$ cat config.mk
export PLATFORM = asap7
export DESIGN_NAME = fifo_wr_arb
export DESIGN_NICKNAME = d
export VERILOG_FILES = /design/src/rtl/fifo_wr_arb.sv
export SDC_FILE = /design/constraint.sdc
export NUM_CORES = 1
export LEC_CHECK = 0
export ABC_AREA = 1
export BUFFER_PORTS_ARGS = -buffer_cell BUFx4_ASAP7_75t_R
export CAP_MARGIN = 5
export CORE_AREA = 1 1 5.7 10.5
export CORNER = WC
export CTS_CLUSTER_SIZE = 20
export DETAILED_ROUTE_END_ITERATION = 10
export DIE_AREA = 0 0 6.7 11.5
export HOLD_SLACK_MARGIN = 3.0
export PLACE_DENSITY_LB_ADDON = 0.2
export SKIP_CTS_REPAIR_TIMING = 1
export SYNTH_ARGS = -nofsm -noshare
export SYNTH_HDL_FRONTEND = slang
export SYNTH_SLANG_ARGS = --single-unit
export TNS_END_PERCENT = 10
$ cat constraint.sdc
# times in ps, capacitances in fF
create_clock -name clk -period 836 [get_ports clk]
set_input_delay 125.4 -clock clk [delete_from_list [all_inputs] [get_ports clk]]
set_output_delay 125.4 -clock clk [all_outputs]
set_load 3 [all_outputs]
$ cat src/rtl/fifo_wr_arb.sv
// Round-robin write arbiter: N requesters share one fifo write port in bursts of up to BURST_LEN words.
// Optional macro FIFO_WR_ARB_STATS_EN adds a saturating 16-bit write counter output (wr_count).
module fifo_wr_arb #(
  parameter int unsigned N         = 4,
  parameter int unsigned DW        = 8,
  parameter int unsigned BURST_LEN = 4
) (
  input  logic                   clk,
  input  logic                   rst,
  input  logic [N-1:0]           req,
  input  logic [N*DW-1:0]        data,
  input  logic                   fifo_full,
  output logic [N-1:0]           gnt,
  output logic                   fifo_wr,
  output logic [DW-1:0]          fifo_din,
  output logic [$clog2(N)-1:0]   owner,
  output logic                   busy
`ifdef FIFO_WR_ARB_STATS_EN
  ,
  output logic [15:0]            wr_count
`endif
);

  localparam int unsigned OW = $clog2(N);
  localparam int unsigned CW = 5;
  localparam logic [CW-1:0] CNT_LAST = CW'(BURST_LEN - 1);

  typedef enum logic {IDLE, BURST} state_t;

  state_t        state;
  state_t        state_nx;
  logic [OW-1:0] last;
  logic [OW-1:0] pick;
  logic          found;
  logic [CW-1:0] cnt;
  logic          own_req;
  logic          own_gnt;
  logic          burst_end;

  assign own_req   = req[owner];
  assign own_gnt   = own_req & ~fifo_full;
  assign burst_end = ~own_req | (own_gnt & (cnt == CNT_LAST));

  // Rotating priority search starting just above the previous tenure holder
  always_comb begin
    int unsigned idx;
    pick  = last;
    found = 1'b0;
    idx   = 0;
    for (int unsigned i = 1; i <= N; i++) begin
      idx = (32'(last) + i) % N;
      if (!found && req[idx[OW-1:0]]) begin
        pick  = idx[OW-1:0];
        found = 1'b1;
      end
    end
  end

  always_ff @(posedge clk) begin
    if (!rst) state <= IDLE;
    else      state <= state_nx;
  end

  always_comb begin
    state_nx = state;
    case (state)
      IDLE:    if (found) state_nx = BURST;
      BURST:   if (burst_end) state_nx = IDLE;
      default: state_nx = IDLE;
    endcase
  end

  // Tenure bookkeeping: owner, last holder and per-tenure word count
  always_ff @(posedge clk) begin
    if (!rst) begin
      owner <= '0;
      last  <= OW'(N - 1);
      cnt   <= '0;
    end else begin
      case (state)
        IDLE: begin
          if (found) begin
            owner <= pick;
            cnt   <= '0;
          end
        end
        BURST: begin
          if (burst_end)    last <= owner;
          else if (own_gnt) cnt  <= cnt + CW'(1);
        end
        default: ;
      endcase
    end
  end

  // Outputs are forced quiet while reset is being sampled so no write slips through
  always_comb begin
    gnt      = '0;
    busy     = 1'b0;
    fifo_din = data[DW-1:0];
    if (rst) begin
      for (int unsigned i = 0; i < N; i++) begin
        if (owner == OW'(i)) fifo_din = data[i*DW +: DW];
      end
      if (state == BURST) begin
        busy       = 1'b1;
        gnt[owner] = own_gnt;
      end
    end
    fifo_wr = |gnt;
  end

`ifdef FIFO_WR_ARB_STATS_EN
  always_ff @(posedge clk) begin
    if (!rst)                               wr_count <= '0;
    else if (fifo_wr && wr_count != 16'hFFFF) wr_count <= wr_count + 16'd1;
  end
`endif

endmodule
== After elaboration in Yosys (flattened, before gate mapping) ==
Index checks and enable logic that the tools add are counted.

* Register bits after elaboration: 10
* Bits in latches: 0
* Bits in writable memories: 0
* Bits in read-only memories: 0
* Input port bits: 39
* Output and inout port bits: 16
* Logic and storage cells: 75
* Memories: 0

* $add $sub $neg: 5
* Multiply operators: 0
* Divide/modulo/power cells: 0
* Magnitude comparators: 6
* Equal/unequal tests: 7
* Shift operators: 0
* Mux-type cells: 35
* Bitwise logic cells: 7
* Reduce and logical (&&, ||, !) cells: 11

{| class="wikitable"
|+ Operators with widths
! kind !! count
|-
| $mux W8 || 4
|-
| $lt A2 B3 Y1 const B || 5
|-
| $mux W5 || 3
|-
| $mux W1 || 14
|-
| $bmux W1 S2 || 5
|-
| $pmux W5 S2 || 1
|-
| $mux W2 || 4
|-
| $mux W4 || 2
|-
| $add A5 B1 Y5 const B || 1
|-
| $eq A5 B2 Y1 const B || 1
|-
| $add A2 B1 Y2 const B || 2
|-
| $add A2 B2 Y2 const B || 2
|-
| $and A4 B4 Y4 || 1
|-
| $eq A2 B2 Y1 const B || 2
|-
| $logic_and A1 B1 Y1 || 4
|-
| $ne A2 B2 Y1 const B || 2
|-
| $reduce_and A2 Y1 || 2
|-
| $reduce_or A4 Y1 || 1
|-
| $logic_not A1 Y1 || 3
|-
| $not A1 Y1 || 3
|-
| $reduce_and A3 Y1 || 1
|-
| $and A1 B1 Y1 || 2
|-
| $demux W1 S2 || 1
|-
| $eq A2 B1 Y1 const B || 1
|-
| other kinds (4) || 4
|}

== Longest topological paths before layout ==
* Depth after elaboration: 15
* Depth in mapped cells: 10
* Mapped depth without buffers: 9

== Worst setup path after synthesis ==
No wires, ideal clock.

* Kind: reg2out
* From: reg owner[0]
* To: out fifo_din[6]
* Arrival time: 359.8 ps
* Data required time: 710.6 ps
* Slack: 350.8 ps
* Stages on the path, launching flop included: 8
* Buffers on the path: 2
* Path through: DFFHQNx1 -> BUFx12f -> INVx8 -> NOR2x1 -> BUFx2 -> NAND2x1 -> OA211x2 -> OAI22x1

* Word-level cells in the longest chain between the ends: 5
* Elaborated cells between the ends (all ways): 7
* Those cells by class: 3 x eq/ne; 4 x mux

{| class="wikitable"
|+ RTL lines
! item !! RTL line !! RTL
|-
| start, declared || 16 || <nowiki>output logic [$clog2(N)-1:0] owner,</nowiki>
|-
| start signal, assigned || 83 || <nowiki>owner <= pick;</nowiki>
|-
| $eq A2 B1 Y1 || 103 || <nowiki>if (owner == OW'(i)) fifo_din = data[i*DW +: DW];</nowiki>
|-
| $mux W8 (2 in series) || 103 ||
|-
| $mux W8 * || 103 ||
|-
| $mux W8 * || 101 || <nowiki>if (rst) begin</nowiki>
|-
| end, declared || 15 || <nowiki>output logic [DW-1:0] fifo_din,</nowiki>
|}

Mark *: on every way between the ends. The rest lies on a longest branch, timed or not.

== Worst setup path after layout ==
* From: reg owner[0]
* To: out gnt[1]

* Word-level cells in the longest chain between the ends: 7
* Elaborated cells between the ends (all ways): 11
* Those cells by class: 2 x order compare; 6 x mux; 2 x bitwise; 1 x reduce/logical

{| class="wikitable"
|+ RTL lines
! item !! RTL line !! RTL
|-
| $lt A2 B3 Y1 (not written as such) / $ge A2 B1 Y1 (equally long branches) || 107 || <nowiki>gnt[owner] = own_gnt;</nowiki>
|-
| $logic_and A1 B1 Y1 (not written as such) || 107 ||
|-
| $mux W1 (not written as such) || 107 ||
|-
| $demux W1 S2 || 107 ||
|-
| $and A4 B4 Y4 (no source line) * || - ||
|-
| $mux W4 * || 105 || <nowiki>if (state == BURST) begin</nowiki>
|-
| $mux W4 * || 101 ||
|-
| end, declared || 13 || <nowiki>output logic [N-1:0] gnt,</nowiki>
|}

Mark *: on every way between the ends. The rest lies on a longest branch, timed or not. The select of a mux whose other input is x is not followed.

==> results.sh <==
export IMPL_outcome="finished, final reports clean"
export IMPL_fin_crit_sh=0.7709
export IMPL_clock_sinks=10
export IMPL_die_x_um=6.700
export IMPL_grt_max_degree=21
export IMPL_cts_max_level=1
export IMPL_syn_inst=200
export IMPL_reg2reg_setup_slack_ps=347
export IMPL_clkPwrFrac=0.072
export IMPL_cts_buffers=3
export IMPL_cts_root_buf="BUFx2"
export IMPL_place_gp_congestion=0.5251
export IMPL_grt_use_m2=0.1354
export IMPL_synthArstFlopShare=0
export IMPL_switching_share=0.4992
export IMPL_wl_m2_um=149
export IMPL_p_comb_frac=0.735
export IMPL_synth_seq_area_share=0.1385
export IMPL_hpwl_um=414.6
export IMPL_critPathMaxStageDelay_ps=143
export IMPL_insertion_delay_ps=59
export IMPL_finish_utilization=0.6529
export IMPL_power_density_nw_per_um2=4307
export IMPL_grtUsagem4=0.01696
export IMPL_ir_worst_vdd_v=0.001432
export IMPL_tightest_slew_ps=213.8
export IMPL_cap_violations=0
export IMPL_diodes=0
export IMPL_holdWs_ps=112.0
export IMPL_cts_tree="done"
export IMPL_drc=0
export IMPL_grt_busiest_layer="M3"
export IMPL_numPortBuffers=54
export IMPL_wirelength_um=467
export IMPL_drt_first_iter_violations=26
export IMPL_synthesis_area_um2=21.05
export IMPL_overflow=0
export IMPL_drive_gt1_frac=0.3482
export IMPL_crit_type="reg2out"
export IMPL_slew_violations=0
export IMPL_crit_path_cell_trace="INVx8, NAND2x2, OAI22x1, OR2x2, AND3x1, INVx2, NOR2x1, BUFx4"
export IMPL_drt_pass1_iterations=2
export IMPL_reg2regPathDepth=8
export IMPL_setup_violations=0
export IMPL_power_frac_seq=0.192
export IMPL_synth_net_count=239
export IMPL_start_util=0.4939
export IMPL_rr_endpoint="cnt[2]"
export IMPL_first_global_vias=1839
export IMPL_post_route_min_period_ps=644.4
export IMPL_skew_ps=3.567
export IMPL_nets=287
export IMPL_synth_flop_cell="DFFHQNx1"
export IMPL_io_pins=55
export IMPL_avgSynthCellArea_um2=0.1053
export IMPL_critPathLaunch="owner[0]"
export IMPL_routed_via_count=1724
export IMPL_r2r_start="last[0]"
export IMPL_viasPerCell=5.473
export IMPL_antenna_left=0
export IMPL_routedWlPerCell_um=1.483
export IMPL_die_area_um2=77.05
export IMPL_grt_total_usage=0.07676
export IMPL_wl_m3_um=262
export IMPL_grt_pass1_wl_um=775
export IMPL_setup_tns_ps=0
export IMPL_yosys_area_top_type_share=0.1496
export IMPL_final_cell_mix="54 x BUFx4, 30 x NOR2x1, 27 x INVx1, 27 x OAI21x1, 26 x NAND2x1"
export IMPL_critPathLaunchType="register"
export IMPL_coreArea_um2=42.63
export IMPL_leakage_nw=322.5
export IMPL_p_int_w=0.00005972
export IMPL_crit_required_ps=711
export IMPL_crit_slowest_cell="DFFHQNx1"
export IMPL_ys_ff_latch=10
export IMPL_slew_headroom=0.3319
export IMPL_yosys_warnings=1
export IMPL_critical_path_max_fanout=18
export IMPL_syn2layout_area_growth_pct=32.20
export IMPL_hold_viol_final=0
export IMPL_rsz0062_at_grt="no"
export IMPL_globalRoutem3Util=0.1841
export IMPL_synth_top_cell_by_area="OAI21x1"
export IMPL_mostFrequentLayoutCell="BUFx4"
export IMPL_synth_area_leaders="OAI21x1 15%, DFFHQNx1 14%, NOR2x1 12%, NAND2x1 11%, AOI21x1 7.2%"
export IMPL_fmax_ghz=1.552
export IMPL_clkSlewWorstSetupHoldPaths_ps=33
export IMPL_die_height_um=11.50
export IMPL_hp_class="reg2reg"
export IMPL_row_count=34
export IMPL_cp_end_kind="primary output"
export IMPL_endpoint="gnt[1]"
export IMPL_cp_arrival_ps=519
export IMPL_clk_path_buf_depth=2
export IMPL_wl_m4_um=39
export IMPL_synth_cell_types=26
export IMPL_p_switching_w=0.00005985
per-stage QoR:
stage | instance area [um^2] | std cells | total power [W] | worst slack, ps
6_report | 27.83 | 315 | 0.0001199 | 191.6
5_1_grt | 27.83 | 315 | 0.0001253 | 171.0
4_1_cts | 27.83 | 315 | 0.0001209 | 189.3
3_5_place_dp | 27.50 | 311 | 0.0001124 | 248.8
3_3_place_gp | 27.50 | 311 | 0.0001118 | 254.6
2_1_floorplan | 21.05 | 200 | 0.00009897 | 350.8
worst min path at each step:
stage                 from     end  slack, ps  cells past startpoint
floorplan           cnt[4]  cnt[4]        103                      3
global placement    cnt[4]  cnt[4]        111                      3
detailed placement  cnt[4]  cnt[4]        112                      3
CTS                 cnt[4]  cnt[4]        112                      3
global route        cnt[4]  cnt[4]        114                      3
finish              cnt[2]  cnt[2]        112                      3
metal layers:
layer / vias to the layer above / part of all wire
M1: 750 / -
M2: 888 / 0.32
M3: 69 / 0.56
M4: 17 / 0.084
M5: 0 / 0.034
M6: 0 / 0
M7: - / 0
registers in the layout (all words and copies together), names as in the netlist:
name / cells
state: 1
cnt: 5
last: 2
owner: 2
critical path, delay by kind of cell (launching register included):
| kind | cells | cell delay [ps] |
|---|---|---|
| buffers and inverters | 3 | 102 |
| DFF | 1 | 143 |
| and+or+nand+nor | 4 | 168 |
| AOI/OAI and AO/OA | 1 | 42 |
cell type report:
class	count	area, um^2
clock buffers	4	0.3353
inverters	30	1.443
fillers	261	14.80
multi-input cells	149	15.64
well taps	68	1.983
flip-flops and latches	10	2.916
repair buffers	54	5.511
power by group through the flow:
stage	sequential, W	combinational, W	clock (W)
global placement	0.0000236	0.0000883	0
finish	0.0000231	0.0000882	0.00000867
floorplan	0.0000173	0.0000816	0
detailed placement	0.0000236	0.0000888	0
CTS	0.0000232	0.0000890	0.00000877
global route	0.0000236	0.0000926	0.00000917
cell usage after synthesis, types with 2 or more instances:
cell / count
OA211x2: 8
DFFHQNx1: 10
NOR2x1: 30
NAND2x2: 3
AND2x2: 6
BUFx3: 4
NAND2x1: 26
AO21x1: 11
OAI22x1: 9
INVx2: 2
BUFx2: 6
OA21x2: 3
XOR2x2: 2
AND3x1: 3
OR3x1: 2
AOI21x1: 13
INVx1: 27
OAI21x1: 27
kinds of logic after synthesis:
| kind of cell | count (synthesis) | synth area share |
|---|---|---|
| compound gates | 73 | 0.4017 |
| xor+xnor | 3 | 0.02285 |
| buf+inv | 41 | 0.1184 |
| flops | 10 | 0.1385 |
| simple gates | 73 | 0.3186 |
Power figures use the tool's default switching activity.
